## config.mk

```make
export PLATFORM = ihp-sg13g2
export DESIGN_NAME = pe_group_sched
export DESIGN_NICKNAME = d
export VERILOG_FILES = /design/src/rtl/pe_group_sched.sv
export SDC_FILE = /design/constraint.sdc
export NUM_CORES = 1
export LEC_CHECK = 0
export ABC_AREA = 1
export BUFFER_PORTS_ARGS = -buffer_cell sg13g2_buf_4
export CAP_MARGIN = 10
export CORE_MARGIN = 20
export CORE_UTILIZATION = 58
export CTS_CLUSTER_DIAMETER = 80
export DETAILED_ROUTE_END_ITERATION = 10
export PLACE_DENSITY_LB_ADDON = 0.08
export SKIP_LAST_GASP = 1
export SLEW_MARGIN = 20
export SYNTH_ARGS = -nofsm -noshare
export SYNTH_HDL_FRONTEND = slang
export SYNTH_SLANG_ARGS = --single-unit
```

## constraint.sdc

```tcl
create_clock -name clk -period 1.7 [get_ports clk]
set_input_delay 0.17 -clock clk [delete_from_list [all_inputs] [get_ports clk]]
set_output_delay 0.17 -clock clk [all_outputs]
set_load 0.01 [all_outputs]
```

## src/rtl/pe_group_sched.sv

```systemverilog
// ============================================================================
// pe_group_sched -- per-job tile/beat sequencer for a PE group   (rev 1.0)
// ============================================================================
`default_nettype none

module pe_group_sched #(
  parameter int DRAIN_MAX = 4
) (
  input  logic        clk,
  input  logic        rst,
  input  logic        start,
  input  logic        abort,
  input  logic [3:0]  layer_cfg,
  input  logic [9:0]  beat_cfg,
  input  logic [7:0]  tile_cfg,
  input  logic        wb_en,
  output logic [2:0]  process,
  output logic [3:0]  layer,
  output logic [15:0] rd_addr,
  output logic [7:0]  tile_idx,
  output logic        finish_flag,
  output logic        busy,
  output logic        done,
  output logic        err
);

  localparam int DW = $clog2(DRAIN_MAX + 1);

  typedef enum logic [2:0] {
    S_IDLE  = 3'd0,
    S_INIT  = 3'd1,
    S_RUN   = 3'd2,
    S_DRAIN = 3'd3,
    S_DONE  = 3'd4
  } state_e;

  state_e        state_q, state_d;
  logic [3:0]    layer_q, layer_d;
  logic [9:0]    beats_q, beats_d;
  logic [7:0]    tiles_q, tiles_d;
  logic [15:0]   rd_addr_q, rd_addr_d;
  logic [7:0]    tile_q, tile_d;
  logic [9:0]    beat_ctr_q, beat_ctr_d;
  logic [10:0]   wb_ctr_q, wb_ctr_d;
  logic [DW-1:0] drain_q, drain_d;
  logic          err_q, err_d;

  logic          cfg_ok;
  logic [10:0]   wb_total;
  logic          wb_reached;

  assign cfg_ok = ((layer_cfg == 4'd1) || (layer_cfg == 4'd3) ||
                   (layer_cfg == 4'd4) || (layer_cfg == 4'd5)) &&
                  (beat_cfg != 10'd0) && (tile_cfg != 8'd0);

  // Write-backs landing in the current cycle count toward the drain exit.
  assign wb_total   = wb_ctr_q + {10'd0, wb_en};
  assign wb_reached = (wb_total >= {1'b0, beats_q});

  always_comb begin
    state_d    = state_q;
    layer_d    = layer_q;
    beats_d    = beats_q;
    tiles_d    = tiles_q;
    rd_addr_d  = rd_addr_q;
    tile_d     = tile_q;
    beat_ctr_d = beat_ctr_q;
    wb_ctr_d   = wb_ctr_q;
    drain_d    = drain_q;
    err_d      = 1'b0;

    if (abort && (state_q != S_IDLE)) begin
      state_d    = S_IDLE;
      rd_addr_d  = 16'd0;
      tile_d     = 8'd0;
      beat_ctr_d = 10'd0;
      wb_ctr_d   = 11'd0;
      drain_d    = '0;
    end else begin
      case (state_q)
        S_IDLE: begin
          if (start && !abort) begin
            if (cfg_ok) begin
              layer_d    = layer_cfg;
              beats_d    = beat_cfg;
              tiles_d    = tile_cfg;
              rd_addr_d  = 16'd0;
              tile_d     = 8'd0;
              beat_ctr_d = 10'd0;
              wb_ctr_d   = 11'd0;
              drain_d    = '0;
              state_d    = S_INIT;
            end else begin
              err_d = 1'b1;
            end
          end
        end
        S_INIT: begin
          beat_ctr_d = 10'd0;
          wb_ctr_d   = 11'd0;
          drain_d    = '0;
          state_d    = S_RUN;
        end
        S_RUN: begin
          rd_addr_d  = rd_addr_q + 16'd1;
          beat_ctr_d = beat_ctr_q + 10'd1;
          wb_ctr_d   = wb_total;
          if (beat_ctr_q == beats_q - 10'd1) begin
            state_d = S_DRAIN;
          end
        end
        S_DRAIN: begin
          wb_ctr_d = wb_total;
          drain_d  = drain_q + DW'(1);
          if (wb_reached || (drain_q == DW'(DRAIN_MAX - 1))) begin
            err_d = !wb_reached;
            if (tile_q < tiles_q - 8'd1) begin
              tile_d  = tile_q + 8'd1;
              state_d = S_INIT;
            end else begin
              state_d = S_DONE;
            end
          end
        end
        S_DONE:  state_d = S_IDLE;
        default: state_d = S_IDLE;
      endcase
    end
  end

  always_ff @(posedge clk or negedge rst) begin
    if (!rst) begin
      state_q    <= S_IDLE;
      layer_q    <= 4'd0;
      beats_q    <= 10'd0;
      tiles_q    <= 8'd0;
      rd_addr_q  <= 16'd0;
      tile_q     <= 8'd0;
      beat_ctr_q <= 10'd0;
      wb_ctr_q   <= 11'd0;
      drain_q    <= '0;
      err_q      <= 1'b0;
    end else begin
      state_q    <= state_d;
      layer_q    <= layer_d;
      beats_q    <= beats_d;
      tiles_q    <= tiles_d;
      rd_addr_q  <= rd_addr_d;
      tile_q     <= tile_d;
      beat_ctr_q <= beat_ctr_d;
      wb_ctr_q   <= wb_ctr_d;
      drain_q    <= drain_d;
      err_q      <= err_d;
    end
  end

  assign process     = state_q;
  assign layer       = layer_q;
  assign rd_addr     = rd_addr_q;
  assign tile_idx    = tile_q;
  assign finish_flag = (state_q == S_DRAIN);
  assign busy        = (state_q != S_IDLE);
  assign done        = (state_q == S_DONE);
  assign err         = err_q;

endmodule

`default_nettype wire

```

### After elaboration in Yosys (flattened, before gate mapping)

Cells that the tools add are included.

| operators by class | value |
|---|---|
| add/sub/neg operators | 7 |
| $mul | 0 |
| div/mod/pow operators | 0 |
| $lt $le $gt $ge | 2 |
| equal/unequal tests | 15 |
| shifts and indexed selects | 0 |
| mux-type cells | 34 |
| bitwise operators | 1 |
| reduce and logical (&&, ||, !) cells | 27 |

Operator list:

| operator | count |
|---|---|
| $mux W16 | 3 |
| $mux W8 | 5 |
| $mux W11 | 3 |
| $pmux W11 S3 | 1 |
| $pmux W16 S2 | 1 |
| $mux W10 | 3 |
| $pmux W10 S3 | 1 |
| $mux W3 | 9 |
| $add A16 B1 Y16 const B | 1 |
| $pmux W8 S2 | 1 |
| $pmux W3 S4 | 1 |
| $reduce_and A3 Y1 | 4 |
| $reduce_bool A4 Y1 | 3 |
| $add A11 B1 Y11 | 1 |
| $ge A11 B10 Y1 | 1 |
| $add A10 B1 Y10 const B | 1 |
| $eq A10 B10 Y1 | 1 |
| $reduce_bool A10 Y1 | 1 |
| $sub A10 B1 Y10 const B | 1 |
| $eq A3 B2 Y1 const B | 3 |
| $ne A3 B3 Y1 const B | 3 |
| $pmux W3 S3 | 1 |
| $reduce_bool A3 Y1 | 3 |
| $add A8 B1 Y8 const B | 1 |
| 20 further kinds | 33 |

| storage, ports and cells | value |
|---|---|
| bits in registers | 74 |
| bits in latches | 0 |
| memory bits (writable) | 0 |
| bits in read-only memories | 0 |
| bits of input ports | 27 |
| word-level logic and storage cells | 96 |
| memories | 0 |

### Depth between registers and ports, before layout

Gate-level depths: netlist of the first run.

| logic depth | value |
|---|---|
| word-level depth | 10 |
| mapped depth | 17 |

### Worst setup path after synthesis of the first run

No wires, ideal clock.

| timing | value |
|---|---|
| kind | flip-flop to flip-flop |
| start point | register wb_ctr_q[0] |
| end point | register tile_q[5] (netlist: tile_idx[5]) |
| arrival | 1.401 ns |
| required time | 1.581 ns |
| setup slack | 0.180 ns |
| cell stages (with the launch flop) | 12 |
| buffers on the path | 1 |
| clock period less this slack | 1.520 ns |
| cell sequence | dfrbpq_1 nand3_1 nor3_2 nand4_1 nor2_2 nand3_1 xnor2_1 nor2_2 nand3_1 buf_4 nand3_1 nand2_2 |

| on the way | value |
|---|---|
| word-level cells in the longest chain between the ends | 5 |

Ends and longest elaborated chain:

| item | RTL line | RTL |
|---|---|---|
| start, declared | 44 | `logic [10:0] wb_ctr_q, wb_ctr_d;` |
| start signal, assigned | 151 | `wb_ctr_q <= wb_ctr_d;` |
| $add A11 B1 Y11 | 57 | `assign wb_total = wb_ctr_q + {10'd0, wb_en};` |
| $ge A11 B10 Y1 | 58 | `assign wb_reached = (wb_total >= {1'b0, beats_q});` |
| $logic_or A1 B1 Y1 | 115 | `if (wb_reached \|\| (drain_q == DW'(DRAIN_MAX - 1))) begin` |
| $ne A3 B1 Y1 (no source line) | -- |  |
| $reduce_and A5 Y1 (no source line) | -- |  |
| end signal, assigned | 149 | `tile_q <= tile_d;` |
| end, declared | 42 | `logic [7:0] tile_q, tile_d;` |

No other way between the ends.
A chain may end at the register's enable or synchronous reset.

### Worst setup path in the final report of the first run

| timing | value |
|---|---|
| start point | register wb_ctr_q[1] |
| end point | register tile_q[0] (netlist: tile_idx[0]) |

Same word-level chain as after synthesis.

==> results of run 1 <==
==> where the power goes <==
| group | switching, mW | internal, mW | total (mW) |
|---|---|---|---|
| combinational | 0.832 | 0.648 | 1.48 |
| sequential | 0.211 | 2.83 | 3.04 |
| clock | 0.466 | 0.719 | 1.19 |
==> state kept, by name, summed over array words and instances, names as in the netlist <==
signal	count
beat_ctr_q	10
err	1
tiles_q	8
layer	4
process	3
wb_ctr_q	11
rd_addr	16
beats_q	10
tile_idx	8
drain_q	3
==> timing repair <==
item,in CTS,in global routing
resized for setup,0,32
hold buffers,0,3
endpoints found under the setup margin,0,18
hold endpoints to repair,0,3
setup buffers,0,13
==> how the worst min path moves through the flow <==
stage,from,endpoint,slack (ps),cells after the start
final,beat_cfg[0],beats_q[0],20,3
after floorplan,abort,err,250,1
after global routing,tile_cfg[7],tiles_q[7],3,3
after global placement,layer[3],layer[3],280,1
after detailed placement,layer[3],layer[3],290,1
after CTS,abort,err,5,2
==> Yosys cell counts, types with 3 or more instances <==
master,count,share of area [%]
nand2_1,109,10
inv_1,77,5.5
dfrbpq_1,74,47
nor2_1,67,6.4
o21ai_1,46,5.5
a21oi_1,37,4.4
nand3_1,36,4.3
xnor2_1,18,3.4
nor3_1,13,1.5
nand2_2,12,1.7
nor2b_1,11,1.3
nand2b_1,8,0.95
nor2_2,7,1.0
buf_1,6,0.57
nand4_1,6,0.85
mux2_1,5,1.2
a22oi_1,4,0.57
nand3b_1,4,0.66
xor2_1,4,0.76
and2_1,3,0.36
==> worst max-delay path, cell delays in order, from the launching register on <==
cell and delay, ps:
dfrbpq_2 200, nand3_1 130, nor3_2 140, nand4_1 120
buf_2 120, nor2_2 70, nand3_1 130, xnor2_1 160
nor2_2 80, nand3_1 80, buf_4 110, nand2_2 110
nand2_1 80, nand2_2 30
==> layout make-up <==
| cell class | instances | area (um2) |
|---|---|---|
| inverters | 78 | 430 |
| flip-flops and latches | 74 | 3640 |
| fillers | 580 | 3110 |
| repair buffers | 118 | 1360 |
| clock inverters | 6 | 32.7 |
| clock buffers | 17 | 392 |
| multi-input cells | 397 | 3620 |
==> through the flow <==
step	hold slack, ps	power (mW)
6_report	24.8	5.71
5_1_grt	2.83	5.97
4_1_cts	4.93	5.65
3_5_place_dp	291	4.45
3_3_place_gp	281	4.40
2_1_floorplan	249	3.91
==> routing by layer <==
layer,vias to the layer above,GRT usage (%),wire (um)
Metal1,2116,-,-
Metal5,-,0,0
Metal3,98,12.6,6100
Metal2,1766,22.7,8260
Metal4,0,0.135,436
==> cells by family after synthesis <==
family / count (synthesis) / share of synthesized area [%]
simple gates: 281 / 30.2
flops: 74 / 47.3
buf+inv: 85 / 6.33
mux: 5 / 1.18
compound gates: 89 / 10.8
xor+xnor: 22 / 4.17
==> reports/results.tsv, run 1 <==
metric	value	unit
startpoint_type	flip-flop	
hold_path.class	input port to flip-flop	
setup_viol	0	
track_usage	8.53	%
start_util	60.9	%
diodes	0	
peakVddDrop	0.0123	V
clock_latency	340	ps
drive_gt1_share	20.3	%
grt_pass1_wl	23.7	mm
ys_seq_elements	74	
drt-initial-drc-count	249	
cts_tree	built	
power.density	603	mW/mm2
fmax	600	MHz
worst_slew_pin_slew	256	ps
rsz0062_at_grt	yes	
power_leakage	254	nW
grt_pass1_vias	3916	
setup_slack	33.9	ps
clk_pin_slew_worst_paths	30	ps
drc	0	
portBuffers	61	
r2r_slack	30	ps
nWellTaps	0	
timing.critical_path.from	wb_ctr_q[1]	
clockBufferDepth	2	
syn_area	0.00766	mm2
num_io_pins	62	
place_inst	651	
dieArea	0.0240	mm2
post-route-util	75.3	%
final_cell_mix	96 x nand2_1, 81 x inv_1, 68 x dfrbpq_1	
synthFlopType	dfrbpq_1	
routedWlPerCell	21.4	um
r2r-end	tile_idx[0]	
gp_congestion	0.515	
area_delta_synth_final	23.7	%
slew_violations	0	
skew	11.6	ps
syn_nets	583	
cp.arrival	1890	ps
cap_violations	0	
synth_cell_type_count	26	
cp_max_fo	8	
post-place-ws	8.99	ps
hpwl	11.6	mm
period_minus_slack	1670	ps
clkSinkCount	74	
crit_required	1920	ps
hold_violations	0	
layout.nets	713	
dpl_cell_area	0.00880	mm2
coreArea	0.0126	mm2
grt_max_degree	17	
fin_crit_sh	98.0	%
die_x	155	um
htreeDepth	4	
crit_end	tile_idx[0]	
final_common_cell	nand2_1	
final_cell_area	0.00947	mm2
antenna_found_initial	0	
cp-end-kind	flip-flop	
r2r_cells	13	
yosys_warnings	1	
critical_path_class	flip-flop to flip-flop	
drt_first_pass_iters	4	
rows	29	
avgSynthCellArea	13.8	um2
setup_tns	0	ps
cts-root-buf	buf_4	
r2r-start	wb_ctr_q[1]	
wl	14.8	mm
num_vias	3980	
tritoncts.num_buffers	17	
max_slew_margin	89.8	%
violations	max-fanout violations	
vias_per_cell	5.77	
layoutNonFillerInstCount	690	
drv_fanout	1	
synth_cells	556	
die_y	155	um
ant_nets	0	
yosysSeqAreaShare	47.3	%
gr-total-overflow	0	
status	finished with violations	
No activity file was read; power rests on OpenSTA's default activity.
==> run 2: changes to the inputs <==
- CTS_BUF_LIST: unset -> sg13g2_buf_8
- RECOVER_POWER: unset -> 50
==> run 2 against run 1 <==
Effect of this change: the run still ends with max-fanout violations unresolved; cell area fell by 0.73%; total power about the same; core utilization shrank 0.55 points; clock-buffer cell count is the same; fmax is 0.58% lower; via count decreased by 0.83%; non-clock buffer count fell by 3; critical path depth rose by 1; combinational power about the same; first-iteration DRC count up 10%.
==> reports/results.tsv, run 2 (synthesis results as in run 1) <==
metric	value	unit
violations	max-fanout violations	
routedWlPerCell	21.4	um
power_leakage	255	nW
ant_nets	0	
startpoint_type	flip-flop	
clockBufferDepth	2	
rsz0062_at_grt	yes	
clk_pin_slew_worst_paths	30	ps
drt-initial-drc-count	275	
grt_pass1_vias	3916	
gr-total-overflow	0	
worst_slew_pin_slew	256	ps
largest_reg_flops	16	
hold_violations	0	
drt_first_pass_iters	4	
post-route-util	74.8	%
fin_crit_sh	98.6	%
cap_violations	0	
rows	29	
setup_tns	0	ps
num_io_pins	62	
cts-root-buf	buf_8	
dr_wl_metal3	6.05	mm
dieArea	0.0240	mm2
top_layer	Metal5	
whs_path_depth	2	
skew	9.59	ps
drive_gt1_share	18.2	%
fillers	587	
holdPathEnd	err	
period_minus_slack	1680	ps
critical_path.max_stage_delay	200	ps
coreArea	0.0126	mm2
drv_fanout	1	
hpwl	11.6	mm
hp-start	abort	
r2r-end	process[1]	
status	finished with violations	
r2r_cells	14	
area_delta_synth_final	22.8	%
start_util	60.9	%
portBuffers	61	
wl	14.7	mm
clock_latency	230	ps
die_y	155	um
setup_viol	0	
timing.critical_path.mode_cell	nand3_1	
final_common_cell	nand2_1	
fmax	597	MHz
post-place-ws	8.99	ps
crit_slowest_cell	dfrbpq_2	
diodes	0	
slew_violations	0	
r2r-start	wb_ctr_q[1]	
nWellTaps	0	
hold_path.class	input port to flip-flop	
grt_pass1_wl	23.7	mm
critical_path_class	flip-flop to flip-flop	
tritoncts.num_buffers	17	
path_cells	nand3_1 > nor3_2 > nand4_1 > buf_2 > nor2_2 > nand3_1 > xnor2_1 > nor2_2 > nand3_1 > buf_4 > buf_1 > nand2_2 > nand2_1 > nand2_2	
power	5.70	mW
final_cell_mix	95 x nand2_1, 81 x inv_1, 69 x dfrbpq_1	
peakVddDrop	0.0126	V
power.density	607	mW/mm2
drc	0	
wl_metal4	533	um
final_cell_area	0.00940	mm2
antenna_found_initial	0	
gp_congestion	0.515	
clkSinkCount	74	
num_vias	3947	
die_x	155	um
max_slew_margin	89.8	%
setup_slack	24.1	ps
grt_max_degree	17	
dpl_cell_area	0.00880	mm2
track_usage	8.53	%
cp-end-kind	flip-flop	
cp.arrival	1780	ps
cp_max_fo	6	
cts_tree	built	
metal2_length	8.13	mm
crit_required	1800	ps
vias_per_cell	5.75	
r2r_slack	20	ps
htreeDepth	4	
layout.nets	710	
## run 2: how the worst max path moves through the flow
| stage | start | endpoint | slack [ps] | depth (start not counted) |
|---|---|---|---|---|
| after floorplan | wb_ctr_q[0] | tile_idx[5] | 180 | 11 |
| after global placement | wb_en | tile_idx[2] | 70 | 13 |
| after detailed placement | wb_en | tile_idx[3] | 9 | 13 |
| after CTS | wb_ctr_q[0] | tile_idx[3] | 4 | 12 |
| after global routing | wb_ctr_q[1] | tile_idx[5] | -80 | 13 |
| final | wb_ctr_q[1] | process[1] | 20 | 14 |
## run 2: cell type report
cell class	count	area (um2)	share of cell area (%)
Sequential cell	74	3630	38.7
Timing Repair Buffer	115	1280	13.6
Clock inverter	6	32.7	0.347
Clock buffer	17	401	4.27
Multi-Input combinational cell	397	3620	38.5
Inverter	78	430	4.57
## run 2: stage by stage
step / cells / hold WS, ps
floorplan: 556 / 249
global placement: 651 / 281
detailed placement: 651 / 291
CTS: 674 / 115
global route: 687 / 106
finish: 687 / 129
## run 2: timing repair
item                       CTS  global route
setup buffers                0            13
gates resized for setup      0            31
setup endpoints to repair    0            18
hold buffers                 0             0
## run 2: per-layer routing
metal	vias to the layer above	track usage (%)
Metal5	-	0
Metal4	2	0.135
Metal3	101	12.6
Metal2	1733	22.7
Metal1	2111	-
## run 2: report_power, final
group	internal [mW]	total [mW]	switching (mW)
Combinational	0.636	1.46	0.828
Sequential	2.83	3.04	0.210
Clock	0.737	1.20	0.464
Total	4.20	5.70	1.50
## run 2: worst max-delay path: cells and delay by family, from the launching register on
family	cells	cell delay, ps
simple gates	10	890
flops	1	200
buf+inv	3	320
xor+xnor	1	160
==> run 3: changes to the inputs <==
- clock period: 1.7 -> 2 ns (I/O delays scaled with it)
==> run 3 against run 2 <==
Effect of this change: the flow still finishes with violations (max-fanout violations); total power is 17% lower; wire length is 4.5% lower; via count is 2.8% lower; sequential power is 15% lower; cell area is 3.3% lower; critical path type unchanged; critical endpoint unchanged; largest power group unchanged.
==> reports/results.tsv, run 3 (synthesis results as in run 1) <==
metric	value	unit
status	finished with violations	
violations	max-fanout violations	
grt_max_degree	17	
drv_fanout	1	
setup_tns	0	ps
clk_pin_slew_worst_paths	30	ps
rsz0062_at_grt	no	
antenna_found_initial	0	
rows	29	
cap_violations	0	
period_minus_slack	1760	ps
gp_congestion	0.515	
wl_metal4	351	um
layout.nets	687	
hold_path.class	input port to flip-flop	
final_cell_mix	109 x nand2_1, 83 x inv_1, 74 x dfrbpq_1	
dr_wl_metal3	6.01	mm
internal_power	3.51	mW
seqPwrFrac	54.4	%
area_delta_synth_final	18.7	%
cts_tree	built	
drt-initial-drc-count	168	
p_sw	1.23	mW
hold_violations	0	
skew	3.73	ps
power	4.74	mW
start_util	60.9	%
routedWlPerCell	21.2	um
final_cell_area	0.00909	mm2
clkSinkCount	74	
seqCellArea	0.00363	mm2
cts_hold_buf	0	
ant_nets	0	
fillers	601	
max_slew_margin	86.4	%
dieArea	0.0240	mm2
nWellTaps	0	
drt_first_pass_iters	4	
metal2_length	7.69	mm
peakVddDrop	0.00722	V
fin_crit_sh	87.8	%
cts_setup_buffers	0	
swShare	25.9	%
clock_latency	220	ps
power.density	522	mW/mm2
setup_viol	0	
cp-end-kind	flip-flop	
wl	14.1	mm
multiInputGateArea	0.00355	mm2
die_x	155	um
clockBufferDepth	2	
cts-resized-gates	0	
htreeDepth	4	
grt_pass1_vias	3874	
cts-root-buf	buf_8	
largest_reg_flops	16	
critical_path_class	flip-flop to flip-flop	
vias_per_cell	5.78	
drive_gt1_share	13.1	%
power_leakage	269	nW
hpwl	11.6	mm
num_vias	3836	
num_io_pins	62	
p_clk_share	21.3	%
cp.arrival	1860	ps
startpoint_type	flip-flop	
setup_slack	244	ps
fmax	570	MHz
slew_violations	0	
cp_max_fo	5	
track_usage	8.41	%
final_common_cell	nand2_1	
drc	0	
gr-total-overflow	0	
p_comb_share	24.2	%
grt_pass1_wl	23.2	mm
worst_slew_pin_slew	340	ps
diodes	0	
portBuffers	61	
post-place-ws	151	ps
crit_required	2110	ps
dpl_cell_area	0.00870	mm2
coreArea	0.0126	mm2
tritoncts.num_buffers	17	
die_y	155	um
==> run 3: metrics by stage <==
step / utilization [%] / hold slack (ps) / instances
after floorplan: - / 276 / 556
after global placement: 69.2 / 274 / 639
final: 72.3 / 163 / 664
after global routing: 72.3 / 142 / 664
after detailed placement: 69.2 / 274 / 639
after CTS: 72.6 / 148 / 662
==> run 3: worst paths after layout <==
check / start / endpoint / slack (ps) / depth (start not counted)
hold / removal: tile_cfg[1] / tiles_q[1] / 160 / 3
setup reg to reg: beats_q[1] / process[1] / 240 / 14
max in group asynchronous: rst / wb_ctr_q[0] / 1230 / 3
hold reg to reg: layer[3] / layer[3] / 280 / 1
setup / recovery: beats_q[1] / process[1] / 240 / 14
min in group asynchronous: rst / rd_addr[0] / 220 / 1
==> run 3: layout make-up <==
cell class	instances	share of cell area, %
Sequential cell	74	39.9
Clock buffer	17	4.41
Multi-Input combinational cell	397	39.0
Inverter	78	4.69
Timing Repair Buffer	92	11.6
Clock inverter	6	0.359
==> run 3: critical path, cell delays in order, from the launching register on <==
cell      delay (ps)
dfrbpq_1         230
nor2_1           140
nand3_1          150
nor2_1           130
nand2b_1         130
nor2_1            80
nand2_1          150
nor2_2           100
inv_1             50
o21ai_1           50
nand3_1          140
a21oi_2          120
nand2_1           90
nand2_1           50
nand2_2           40
==> run 3: layer usage <==
layer / up-vias / part of all wire, % / track usage, %
Metal1: 2056 / - / -
Metal2: 1707 / 55 / 21.1
Metal3: 71 / 43 / 13.2
Metal4: 2 / 2.5 / 0.289
Metal5: - / 0.11 / 0
==> run 3: power groups by stage <==
stage / clock [mW] / sequential [mW] / combinational (mW)
2_1_floorplan: 0 / 2.56 / 0.766
3_5_place_dp: 0 / 2.60 / 1.15
4_1_cts: 1.03 / 2.59 / 1.16
5_1_grt: 1.09 / 2.61 / 1.29
3_3_place_gp: 0 / 2.60 / 1.12
6_report: 1.01 / 2.58 / 1.15
